<file path="src/rtl/mips_cpu_fetch_ctrl_if.sv">
// Fetch controller bus: instruction memory read port plus the
// datapath handshake (ir/pc out, exec_done/branch info back in).
interface mips_cpu_fetch_ctrl_if;
    logic [31:0] instr_address;
    logic        instr_read;
    logic        instr_waitrequest;
    logic [31:0] instr_readdata;
    logic [31:0] ir;
    logic        ir_valid;
    logic [31:0] pc;
    logic        exec_done;
    logic        branch_taken;
    logic [31:0] branch_target;
    logic        active;
    logic        fault;

    modport master (
        output instr_address, instr_read, ir, ir_valid, pc, active, fault,
        input  instr_waitrequest, instr_readdata,
        input  exec_done, branch_taken, branch_target
    );

    modport slave (
        input  instr_address, instr_read, ir, ir_valid, pc, active, fault,
        output instr_waitrequest, instr_readdata,
        output exec_done, branch_taken, branch_target
    );
endinterface

</file>
<file path="src/rtl/mips_cpu_fetch_ctrl.sv">
// PC owner / fetch sequencer for the multicycle MIPS core, one delay slot.
// Define ALIGN_CHECK_EN to fault and halt on misaligned branch targets.
module mips_cpu_fetch_ctrl #(
    parameter logic [31:0] RESET_VECTOR = 32'hBFC00000,
    parameter logic [31:0] HALT_ADDR    = 32'h00000000
) (
    input logic                   clk,
    input logic                   rst,
    mips_cpu_fetch_ctrl_if.master bus
);
    typedef enum logic [1:0] {
        IDLE,
        FETCH,
        EXEC,
        HALTED
    } state_e;

    state_e      state_q, state_d;
    logic [31:0] pc_q, pc_d;
    logic [31:0] ir_q, ir_d;
    logic [31:0] target_q, target_d;
    logic        ir_valid_q, ir_valid_d;
    logic        active_q, active_d;
    logic        delay_pending_q, delay_pending_d;
    logic [31:0] pc_inc;
    logic [31:0] next_pc;
    logic        bad_redirect;

    assign pc_inc = pc_q + 32'd4;

`ifdef ALIGN_CHECK_EN
    logic fault_q, fault_d;

    always_ff @(posedge clk) begin
        if (rst) begin
            fault_q <= 1'b0;
        end else begin
            fault_q <= fault_d;
        end
    end

    // A pending misaligned target is never loaded; the core stops instead.
    assign bad_redirect = delay_pending_q && (target_q[1:0] != 2'b00);
    assign bus.fault    = fault_q;
`else
    assign bad_redirect = 1'b0;
    assign bus.fault    = 1'b0;
`endif

    always_ff @(posedge clk) begin
        if (rst) begin
            state_q         <= IDLE;
            pc_q            <= RESET_VECTOR;
            ir_q            <= 32'd0;
            ir_valid_q      <= 1'b0;
            active_q        <= 1'b1;
            delay_pending_q <= 1'b0;
            target_q        <= 32'd0;
        end else begin
            state_q         <= state_d;
            pc_q            <= pc_d;
            ir_q            <= ir_d;
            ir_valid_q      <= ir_valid_d;
            active_q        <= active_d;
            delay_pending_q <= delay_pending_d;
            target_q        <= target_d;
        end
    end

    always_comb begin
        state_d         = state_q;
        pc_d            = pc_q;
        ir_d            = ir_q;
        ir_valid_d      = 1'b0;
        active_d        = active_q;
        delay_pending_d = delay_pending_q;
        target_d        = target_q;
        next_pc         = pc_inc;
`ifdef ALIGN_CHECK_EN
        fault_d         = fault_q;
`endif
        unique case (state_q)
            IDLE: begin
                state_d = FETCH;
            end
            FETCH: begin
                if (!bus.instr_waitrequest) begin
                    ir_d       = bus.instr_readdata;
                    ir_valid_d = 1'b1;
                    state_d    = EXEC;
                end
            end
            EXEC: begin
                if (bus.exec_done) begin
                    // A branch sitting in a delay slot is deliberately ignored.
                    if (delay_pending_q) begin
                        delay_pending_d = 1'b0;
                        next_pc         = bad_redirect ? pc_inc : target_q;
                    end else if (bus.branch_taken) begin
                        delay_pending_d = 1'b1;
                        target_d        = bus.branch_target;
`ifdef ALIGN_CHECK_EN
                        if (bus.branch_target[1:0] != 2'b00) begin
                            fault_d = 1'b1;
                        end
`endif
                    end
                    pc_d = next_pc;
                    if (bad_redirect || (next_pc == HALT_ADDR)) begin
                        state_d  = HALTED;
                        active_d = 1'b0;
                    end else begin
                        state_d = FETCH;
                    end
                end
            end
            HALTED: begin
                state_d = HALTED;
            end
        endcase
    end

    assign bus.instr_address = pc_q;
    assign bus.instr_read    = (state_q == FETCH);
    assign bus.ir            = ir_q;
    assign bus.ir_valid      = ir_valid_q;
    assign bus.pc            = pc_q;
    assign bus.active        = active_q;
endmodule

</file>
<file path="src/flat_wrapper.sv">
// flat-port wrapper written by rule: the top's interface ports become plain ports
module mips_cpu_fetch_ctrl_flat 
#(
    parameter logic [31:0] RESET_VECTOR = 32'hBFC00000,
    parameter logic [31:0] HALT_ADDR    = 32'h00000000
)
  (clk, rst, bus_instr_address, bus_instr_read, bus_ir, bus_ir_valid, bus_pc, bus_active, bus_fault, bus_instr_waitrequest, bus_instr_readdata, bus_exec_done, bus_branch_taken, bus_branch_target);
  mips_cpu_fetch_ctrl_if bus_i ();
  input logic clk;
  input logic rst;
  output wire logic [$bits(bus_i.instr_address)-1:0] bus_instr_address;
  output wire logic [$bits(bus_i.instr_read)-1:0] bus_instr_read;
  output wire logic [$bits(bus_i.ir)-1:0] bus_ir;
  output wire logic [$bits(bus_i.ir_valid)-1:0] bus_ir_valid;
  output wire logic [$bits(bus_i.pc)-1:0] bus_pc;
  output wire logic [$bits(bus_i.active)-1:0] bus_active;
  output wire logic [$bits(bus_i.fault)-1:0] bus_fault;
  input wire logic [$bits(bus_i.instr_waitrequest)-1:0] bus_instr_waitrequest;
  input wire logic [$bits(bus_i.instr_readdata)-1:0] bus_instr_readdata;
  input wire logic [$bits(bus_i.exec_done)-1:0] bus_exec_done;
  input wire logic [$bits(bus_i.branch_taken)-1:0] bus_branch_taken;
  input wire logic [$bits(bus_i.branch_target)-1:0] bus_branch_target;
  assign bus_instr_address = bus_i.instr_address;
  assign bus_instr_read = bus_i.instr_read;
  assign bus_ir = bus_i.ir;
  assign bus_ir_valid = bus_i.ir_valid;
  assign bus_pc = bus_i.pc;
  assign bus_active = bus_i.active;
  assign bus_fault = bus_i.fault;
  assign bus_i.instr_waitrequest = bus_instr_waitrequest;
  assign bus_i.instr_readdata = bus_instr_readdata;
  assign bus_i.exec_done = bus_exec_done;
  assign bus_i.branch_taken = bus_branch_taken;
  assign bus_i.branch_target = bus_branch_target;
  mips_cpu_fetch_ctrl #(.RESET_VECTOR(RESET_VECTOR), .HALT_ADDR(HALT_ADDR)) u_core (.clk(clk), .rst(rst), .bus(bus_i));
endmodule
</file>
<file path="config.mk">
export PLATFORM = ihp-sg13g2
export DESIGN_NAME = mips_cpu_fetch_ctrl_flat
export DESIGN_NICKNAME = d
export VERILOG_FILES = /design/src/rtl/mips_cpu_fetch_ctrl_if.sv /design/src/rtl/mips_cpu_fetch_ctrl.sv /design/src/flat_wrapper.sv
export SDC_FILE = /design/constraint.sdc
export NUM_CORES = 1
export LEC_CHECK = 0
export BUFFER_PORTS_ARGS = -buffer_cell sg13g2_buf_2
export CAP_MARGIN = 20
export CELL_PAD_IN_SITES_DETAIL_PLACEMENT = 0
export CELL_PAD_IN_SITES_GLOBAL_PLACEMENT = 1
export CORE_UTILIZATION = 41
export DETAILED_ROUTE_END_ITERATION = 12
export GPL_TIMING_DRIVEN = 0
export HOLD_SLACK_MARGIN = 0.05
export PLACE_DENSITY = 0.8
export SETUP_SLACK_MARGIN = 0.3
export SLEW_MARGIN = 25
export SYNTH_ARGS = -nofsm -noshare
export SYNTH_HDL_FRONTEND = slang
export SYNTH_SLANG_ARGS = --single-unit
</file>
<file path="constraint.sdc">
create_clock -name clk -period 2 [get_ports clk]
set_input_delay 0.2 -clock clk [delete_from_list [all_inputs] [get_ports clk]]
set_output_delay 0.2 -clock clk [all_outputs]
set_load 0.01 [all_outputs]
</file>
== Yosys cells after proc, flatten, opt, wreduce, memory -nomap -nowiden ==
Cells that the tools add are included.
Widths: inputs -> output; s select.

* Register bits: 101

* Add/subtract/negate cells: 1
* Eq/ne operators: 5
* Muxes and demuxes: 10
* Bitwise operators: 3
* Reduce and logical (&&, ||, !) cells: 8

{| class="wikitable"
|+ Operators with widths
! operator !! number
|-
| $mux 32 || 3
|-
| $add 32x3->32 const B || 1
|-
| $logic_not 32->1 || 1
|-
| $pmux 2 s4 || 1
|-
| $mux 2 || 3
|-
| $reduce_and 2->1 || 3
|-
| $eq 2x2->1 const B || 2
|-
| $ne 2x2->1 const B || 2
|-
| $reduce_and 4->1 || 1
|-
| $mux 1 || 3
|-
| $not 1->1 || 3
|-
| $reduce_and 3->1 || 1
|-
| $eq 2x1->1 const B || 1
|-
| $logic_not 2->1 || 1
|-
| $reduce_or 2->1 || 1
|}

== Logic depth before layout (Yosys ltp) ==
Gate-level depths: netlist of run 1.

* Word-level depth: 8
* Depth in mapped cells: 11
* Gate-level depth less buffers: 8

== Worst setup path before layout of run 1 ==
OpenSTA, ideal clock, no wires.

* Path kind: register to register
* From: register u_core.pc_q[5], in the netlist u_core.bus.instr_address[5]
* To: register u_core.state_q[1]
* Setup time: 0.123 ns
* Arrival time: 1.588 ns
* Required time: 1.877 ns
* Slack: 0.289 ns
* Stages on the path, launching flop included: 12
* Buffers on the path: 3
* Period minus slack after synthesis: 1.711 ns
* Cell sequence: dfrbpq_1 > buf_8 > nand4_1 > buf_4 > nor4_2 > nand4_1 > buf_4 > mux2_1 > nor4_2 > o21ai_1 > or3_1 > a21oi_1

* Word-level cells in the longest chain between the ends: 8

{| class="wikitable"
|+ RTL lines
! element !! line !! text
|-
| start, declared || mips_cpu_fetch_ctrl.sv:19 || <nowiki>logic [31:0] pc_q, pc_d;</nowiki>
|-
| start signal, assigned || mips_cpu_fetch_ctrl.sv:61 || <nowiki>pc_q <= pc_d;</nowiki>
|-
| $add 32x3->32 || mips_cpu_fetch_ctrl.sv:29 || <nowiki>assign pc_inc = pc_q + 32'd4;</nowiki>
|-
| $mux 32 || mips_cpu_fetch_ctrl.sv:96 || <nowiki>if (delay_pending_q) begin</nowiki>
|-
| $mux 32 || mips_cpu_fetch_ctrl.sv:94 || <nowiki>if (bus.exec_done) begin</nowiki>
|-
| $mux 32 || mips_cpu_fetch_ctrl.sv:82 || <nowiki>unique case (state_q)</nowiki>
|-
| $logic_not 32->1 || mips_cpu_fetch_ctrl.sv:109 || <nowiki>if (bad_redirect || (next_pc == HALT_ADDR)) begin</nowiki>
|-
| $mux 2 || mips_cpu_fetch_ctrl.sv:109 ||
|-
| $mux 2 || mips_cpu_fetch_ctrl.sv:94 ||
|-
| $pmux 2 s4 || mips_cpu_fetch_ctrl.sv:82 ||
|-
| end signal, assigned || mips_cpu_fetch_ctrl.sv:60 || <nowiki>state_q <= state_d;</nowiki>
|-
| end, declared || mips_cpu_fetch_ctrl.sv:18 || <nowiki>state_e state_q, state_d;</nowiki>
|}

Every way passes these cells. The select of a mux whose other input is x is not followed.
A chain may end at the register's enable or synchronous reset.

== Worst setup path in the final report of run 1 ==
* From: register u_core.pc_q[2], in the netlist u_core.bus.instr_address[2]
* To: register u_core.state_q[1]

Same word-level chain as after synthesis.

==> results of run 1 <==
power groups by stage:
stage,logic (mW),registers (mW),clock network (mW)
after global placement,0.282,2.83,0
after global routing,0.369,2.81,1.94
final,0.336,2.81,1.84
after CTS,0.310,2.81,1.87
after floorplan,0.145,2.83,0
after detailed placement,0.297,2.83,0
flip-flops by register name, summed over array words and instances, names as in the netlist:
| name | flops |
|---|---|
| u_core.bus.ir_valid | 1 |
| u_core.delay_pending_q | 1 |
| u_core.target_q | 32 |
| u_core.bus.active | 1 |
| u_core.bus.instr_address | 32 |
| u_core.state_q | 2 |
| u_core.bus.ir | 32 |
metrics by stage:
step / TNS, ps / setup slack, ps / hold slack [ps]
2_1_floorplan: 0 / 302 / 275
3_3_place_gp: -0.836 / -0.836 / 288
3_5_place_dp: -367 / -179 / 302
4_1_cts: 0 / 148 / 50.6
5_1_grt: -5.00 / -5.00 / 50.2
6_report: 0 / 131 / 66.6
critical path, stage by stage, from the launching register on:
cell and delay [ps]:
dfrbpq_2 190, buf_8 80, buf_16 60, nand4_1 100, buf_4 130, nor4_2 170
buf_2 150, mux2_1 190, nor2_2 80, nand3b_1 110, or4_1 250, or3_1 170
a21oi_1 70
synth_stat cells (all sizes together):
master	number
a21o	5
a21oi	63
a221oi	5
a22oi	46
and2	15
and3	3
and4	1
buf	93
dfrbpq	101
inv	46
mux2	5
nand2	104
nand2b	12
nand3	19
nand3b	2
nand4	10
nor2	18
nor2b	9
nor3	18
nor4	19
o21ai	47
or2	8
or3	4
or4	7
tiehi	1
tielo	1
xnor2	4
xor2	6
layout make-up:
class	instances	area (µm²)	area share
multi-input combinational	430	4160	0.287
buffer	93	876	0.0605
clock inverter	11	59.9	0.00414
tie	102	740	0.0511
timing repair buffer	271	2680	0.185
sequential	101	4960	0.343
clock buffer	17	749	0.0518
inverter	46	250	0.0173
layout by cell type (no fill, tap or decap), types with 2 or more instances in the layout:
master,instances
mux2_1,5
buf_8,16
a221oi_1,5
buf_16,19
and2_1,15
or2_1,8
nor3_1,17
a21o_1,5
nand3b_1,2
nand2_1,103
dfrbpq_2,6
nor2_2,3
dlygate4sd3_1,18
or3_1,4
buf_4,9
and3_1,3
tiehi,101
a21oi_1,63
nand4_1,10
buf_1,138
xor2_1,6
a22oi_1,46
nor4_1,10
nor4_2,9
nor2b_1,8
or4_1,7
inv_1,57
nand2b_1,12
nor2_1,15
dfrbpq_1,95
buf_2,181
xnor2_1,4
o21ai_1,47
nand3_1,19
worst paths after layout:
| check | startpoint | endpoint | slack (ps) | depth (start not counted) |
|---|---|---|---|---|
| worst min register to register | u_core.target_q[21] | u_core.target_q[21] | 300 | 2 |
| worst max register to register | u_core.bus.instr_address[2] | u_core.state_q[1] | 130 | 12 |
| worst min-delay path | bus_branch_target[29] | u_core.target_q[29] | 70 | 3 |
| worst max-delay path | u_core.bus.instr_address[2] | u_core.state_q[1] | 130 | 12 |
logic make-up (layout without fill, tap and decap cells):
family,after synthesis,in the layout,synth area share
and+or+nand+nor,249,249,0.219
muxes,5,5,0.00897
other,2,102,0.00143
AOI/OAI and AO/OA,166,166,0.161
DFF,101,101,0.489
buffers and inverters,139,438,0.106
xor gates and xnor gates,10,10,0.0143
metal layers:
layer   wire length, µm  vias to the layer above  GRT usage
Metal1                -                     3040          -
Metal2            13100                     2585      0.228
Metal3            12300                      205      0.161
Metal4             1410                        0    0.00473
Metal5                0                        -          0
timing repair:
action | 4_1_cts | 5_1_grt
gates resized for setup | 53 | 9
hold buffers | 0 | 18
setup endpoints to repair | 28 | 24
pin swaps | 26 | 10
endpoints found under the hold margin | 0 | 18
setup buffers | 41 | 3
==> run summary, run 1 <==
Internal Power - 4.16 mW
routed via count - 5830
Hold WC Path Type - input pin to flip-flop
Layout fillers - 1379
ratio of cells with drive above 1 in the final layout - 0.230
die height - 192 µm
Cell Area, Synth - 0.0101 mm²
# IOs - 169
core area - 0.0243 mm²
Layout Area Growth over Synthesis - 43.1%
power per cell area - 344 mW/mm²
status - finished, violations left
Clock Skew - 16.6 ps
top post-synthesis cells by area - dfrbpq_1 49%, nand2_1 7.4%, a21oi_1 5.7%
crit path launch type - flip-flop
CTS tree - built
Slew headroom - 0.891
fin crit period - 1870 ps
DRC errors left - 0
RSZ-0062 raised after global routing - yes
vias in the first global route - 5900
hpwl dp - 21.1 mm
first-pass iteration count of the detailed router - 4
Logic pwr share - 0.067
Leakage - 690 nW
Worst Max-Slew Pin Slew - 273 ps
CTS buffer count - 17
sequential power share - 0.563
Inst Count DP - 981
Crit. End Element - flip-flop
number of H-tree levels - 4
VDD IR max - 8.34 mV
Clock Pin Slew Worst Setup and Hold Paths - 30 ps
total power - 4.98 mW
largest fanout on the critical path - 6
pins over their fanout limit - 1
sw frac - 0.166
clock latency on the worst-skew pair - 310 ps
Avg WL per Cell - 25.1 µm
Final Cell Area - 0.0145 mm²
Max Clk Rate - 535 MHz
failing checks - fanout limit
clock buffer depth - 2
worst path required time - 2180 ps
final hold violations - 0
Clk network pwr share - 0.369
post-synthesis sequential area ratio - 0.489
RePlAce Congestion - 0.582
# Taps - 0
synthesized area per cell - 15.1 µm²
GRT Residual Overflow - 0
DRT antenna net count - 0
Cell Rows - 41
kind of critical path - flip-flop to flip-flop
CP Data Arrival Time - 2050 ps
Via density - 5.44
Layout Utilization - 0.597
Slew Viols, Final - 0
Starting Density - 0.417
Synth top area share - 0.489
final net count - 1131
clock sinks - 101
final setup vio count - 0
Post-Route WL - 26.8 mm
Yosys warning count - 1
Yosys reg bits - 101
Antenna diodes - 0
Post-Syn Instances - 672
largest net degree at the start of global routing - 17
Root Driver - buf_8
die area - 0.0369 mm²
initial antenna violation count - 0
MaxCap Viol Count - 0
Total GRT Usage - 0.0967
first-pass GRT wire length - 39.8 mm
Port Buffer Count - 167
distinct cell type count of the synthesized netlist - 33
final worst-path cycle share - 0.935
area leader, netlist - dfrbpq_1
Area after DPL - 0.0127 mm²
Die Wd - 192 µm
Sw Pwr - 0.826 mW
Finished Layout Cells - 1071
First DRT Iteration DRCs - 383
No activity file was read; power rests on OpenSTA's default activity.
==> run 2: changes to the inputs <==
--- a/config.mk
+++ b/config.mk
@@ -5,11 +5,12 @@
 export SDC_FILE = /design/constraint.sdc
 export NUM_CORES = 1
 export LEC_CHECK = 0
+export ABC_AREA = 1
 export BUFFER_PORTS_ARGS = -buffer_cell sg13g2_buf_2
 export CAP_MARGIN = 20
 export CELL_PAD_IN_SITES_DETAIL_PLACEMENT = 0
 export CELL_PAD_IN_SITES_GLOBAL_PLACEMENT = 1
-export CORE_UTILIZATION = 41
+export CORE_UTILIZATION = 40
 export DETAILED_ROUTE_END_ITERATION = 12
 export GPL_TIMING_DRIVEN = 0
 export HOLD_SLACK_MARGIN = 0.05
==> run summary, run 2 <==
Post-Syn Instances - 668
First DRT Iteration DRCs - 212
Cell Area, Synth - 0.00942 mm²
CP Data Arrival Time - 2570 ps
clock latency on the worst-skew pair - 300 ps
Area after DPL - 0.0119 mm²
final hold violations - 0
Port Buffer Count - 166
Placement Setup Slack - -737 ps
pins over their fanout limit - 1
commonest non-fill, non-tap cell in the layout - buf_2
CTS tree - built
Total GRT Usage - 0.0838
Clock Pin Slew Worst Setup and Hold Paths - 30 ps
die height - 188 µm
routed via count - 5078
post-synthesis sequential area ratio - 0.525
final net count - 1106
R2R Path End - u_core.bus.active
Yosys warning count - 1
clock sinks - 101
initial antenna violation count - 0
Slew headroom - 0.897
Yosys reg bits - 101
largest family of logic cells by synthesized area - simple AND/OR/NAND/NOR gates
first-pass iteration count of the detailed router - 4
top post-synthesis cells by area - dfrbpq_1 53%, o21ai_1 9.6%, nand2_1 8.1%
Layout Utilization - 0.586
Clock Skew - 4.23 ps
simple-gate share of the synthesized area - 0.180
GRT Residual Overflow - 0
CTS buffer count - 17
wl on Metal2 - 11.2 mm
Cell Rows - 40
Synth top area share - 0.525
worst path required time - 2190 ps
VDD IR max - 21.8 mV
largest fanout on the critical path - 7
Metal4 Use GR - 0
hold depth - 3
Final Cell Area - 0.0136 mm²
Worst Setup Slack, final - -387 ps
Metal2 usage - 0.200
core area - 0.0232 mm²
hpwl dp - 17.7 mm
most frequent cells in the layout - 180 x buf_2, 116 x buf_1, 112 x inv_1, 101 x tiehi, 100 x o21ai_1
Inst Count DP - 968
DRC errors left - 0
Metal3 GRT Util - 0.142
first-pass GRT wire length - 34.0 mm
MaxCap Viol Count - 0
worst r2r path cells - 18
Post-Route WL - 22.6 mm
vias in the first global route - 5247
synthesized area per cell - 14.1 µm²
area leader, netlist - dfrbpq_1
RePlAce Congestion - 0.569
final worst-path cycle share - 1.19
# Taps - 0
Layout Area Growth over Synthesis - 44.1%
hold slack final - 66.7 ps
RSZ-0062 raised after global routing - yes
die area - 0.0355 mm²
Die Wd - 188 µm
kind of critical path - flip-flop to flip-flop
DRT antenna net count - 0
min-delay src - bus_instr_readdata[30]
number of H-tree levels - 4
clock buffer depth - 2
Crit. End Element - flip-flop
# IOs - 169
Leakage - 676 nW
status - finished, violations left
Finished Layout Cells - 1050
Starting Density - 0.407
Slew Viols, Final - 0
failing checks - fanout limit, setup timing
fin crit period - 2390 ps
grt peak-use layer - Metal2
commonest cells in the netlist - 105 x inv_1, 105 x nand2_1, 101 x dfrbpq_1
mux share of post-synthesis cell area - 0
WL Metal3 - 10.7 mm
ratio of cells with drive above 1 in the final layout - 0.252
Reg-to-Reg Start - u_core.bus.instr_address[6]
crit path launch type - flip-flop
power per cell area - 370 mW/mm²
Avg WL per Cell - 21.5 µm
final setup vio count - 8
Hold WC Path Type - input pin to flip-flop
Antenna diodes - 0
Hold EP - u_core.bus.ir[30]
Max Clk Rate - 419 MHz
Worst Max-Slew Pin Slew - 258 ps
distinct cell type count of the synthesized netlist - 23
XOR/XNOR Fraction of Synth Area - 0.00154
Most used DFF post-synth - dfrbpq_1
Via density - 4.84
largest net degree at the start of global routing - 17
Reg2Reg Setup Slack - -390 ps
post-synthesis compound-gate area fraction - 0.178
Root Driver - buf_8
Metal4 WL - 638 µm
run 2: changes by cell type in the layout (fill, tap and decap cells not counted), sizes merged, moves of 6 or more:
cell    change
nor2       +14
xor2        -6
nor4       -19
o21ai      +53
or2         -6
and2       -15
or4         -7
a21oi      +16
inv        +60
nand2b      -7
buf        -38
a22oi      -43
nor2b       +7
run 2: area by class of cell:
class | count | area, µm²
tie | 102 | 740
clock inverter | 11 | 59.9
clock buffer | 21 | 778
fill | 1301 | 9580
timing repair buffer | 250 | 2410
inverter | 106 | 586
sequential | 101 | 4950
buffer | 69 | 512
multi-input combinational | 390 | 3540
run 2: worst max-delay path by stage:
stage / start / endpoint / slack (ps) / cells after the start
after CTS: u_core.bus.instr_address[2] / u_core.state_q[1] / -470 / 17
after detailed placement: u_core.bus.instr_address[2] / u_core.state_q[1] / -740 / 16
after floorplan: u_core.bus.instr_address[3] / u_core.bus.active / -200 / 16
final: u_core.bus.instr_address[6] / u_core.bus.active / -390 / 18
after global placement: u_core.bus.instr_address[4] / u_core.bus.active / -750 / 17
after global routing: u_core.bus.instr_address[3] / u_core.state_q[1] / -650 / 20
run 2: layer usage:
metal | share of wire | vias up
Metal2 | 0.50 | 2159
Metal3 | 0.47 | 85
Metal4 | 0.028 | 4
Metal1 | - | 2830
Metal5 | 0.00018 | -
run 2: kinds of logic after synthesis:
kind of cell	count (synthesis)
and+or+nand+nor	207
AOI/OAI and AO/OA	182
buffers and inverters	175
DFF	101
other	2
xor gates and xnor gates	1
run 2: repair_timing:
action / 4_1_cts / 5_1_grt
pin swaps: 14 / 23
setup endpoints to repair: 46 / 44
setup buffers: 18 / 17
resized for setup: 32 / 45
endpoints found under the hold margin: 15 / 0
hold buffers: 15 / 0
run 2: metrics by stage:
stage / power [mW] / TNS, ps
3_5_place_dp: 3.16 / -5090
4_1_cts: 5.05 / -2220
2_1_floorplan: 3.00 / -488
3_3_place_gp: 3.14 / -4940
5_1_grt: 5.17 / -3720
6_report: 5.02 / -1890
run 2: critical path: stages, from the launching register on:
cell and delay, ps:
dfrbpq_1 250, inv_1 70, nor3_2 110, nand4_1 110, buf_2 120, nor3_2 120, nand4_1 110, buf_2 110
nor3_2 130, nand3_1 160, nor3_2 130, nand4_1 160, nor2_2 130, nand2_2 80, xnor2_1 110, o21ai_1 160
nand3_1 120, nand2_1 60, nand2_2 40
run 2: power by group:
group | switching [mW] | internal (mW) | total [mW]
sequential | 0.0323 | 2.80 | 2.83
combinational | 0.185 | 0.152 | 0.338
clock | 0.616 | 1.24 | 1.85
total | 0.833 | 4.18 | 5.02
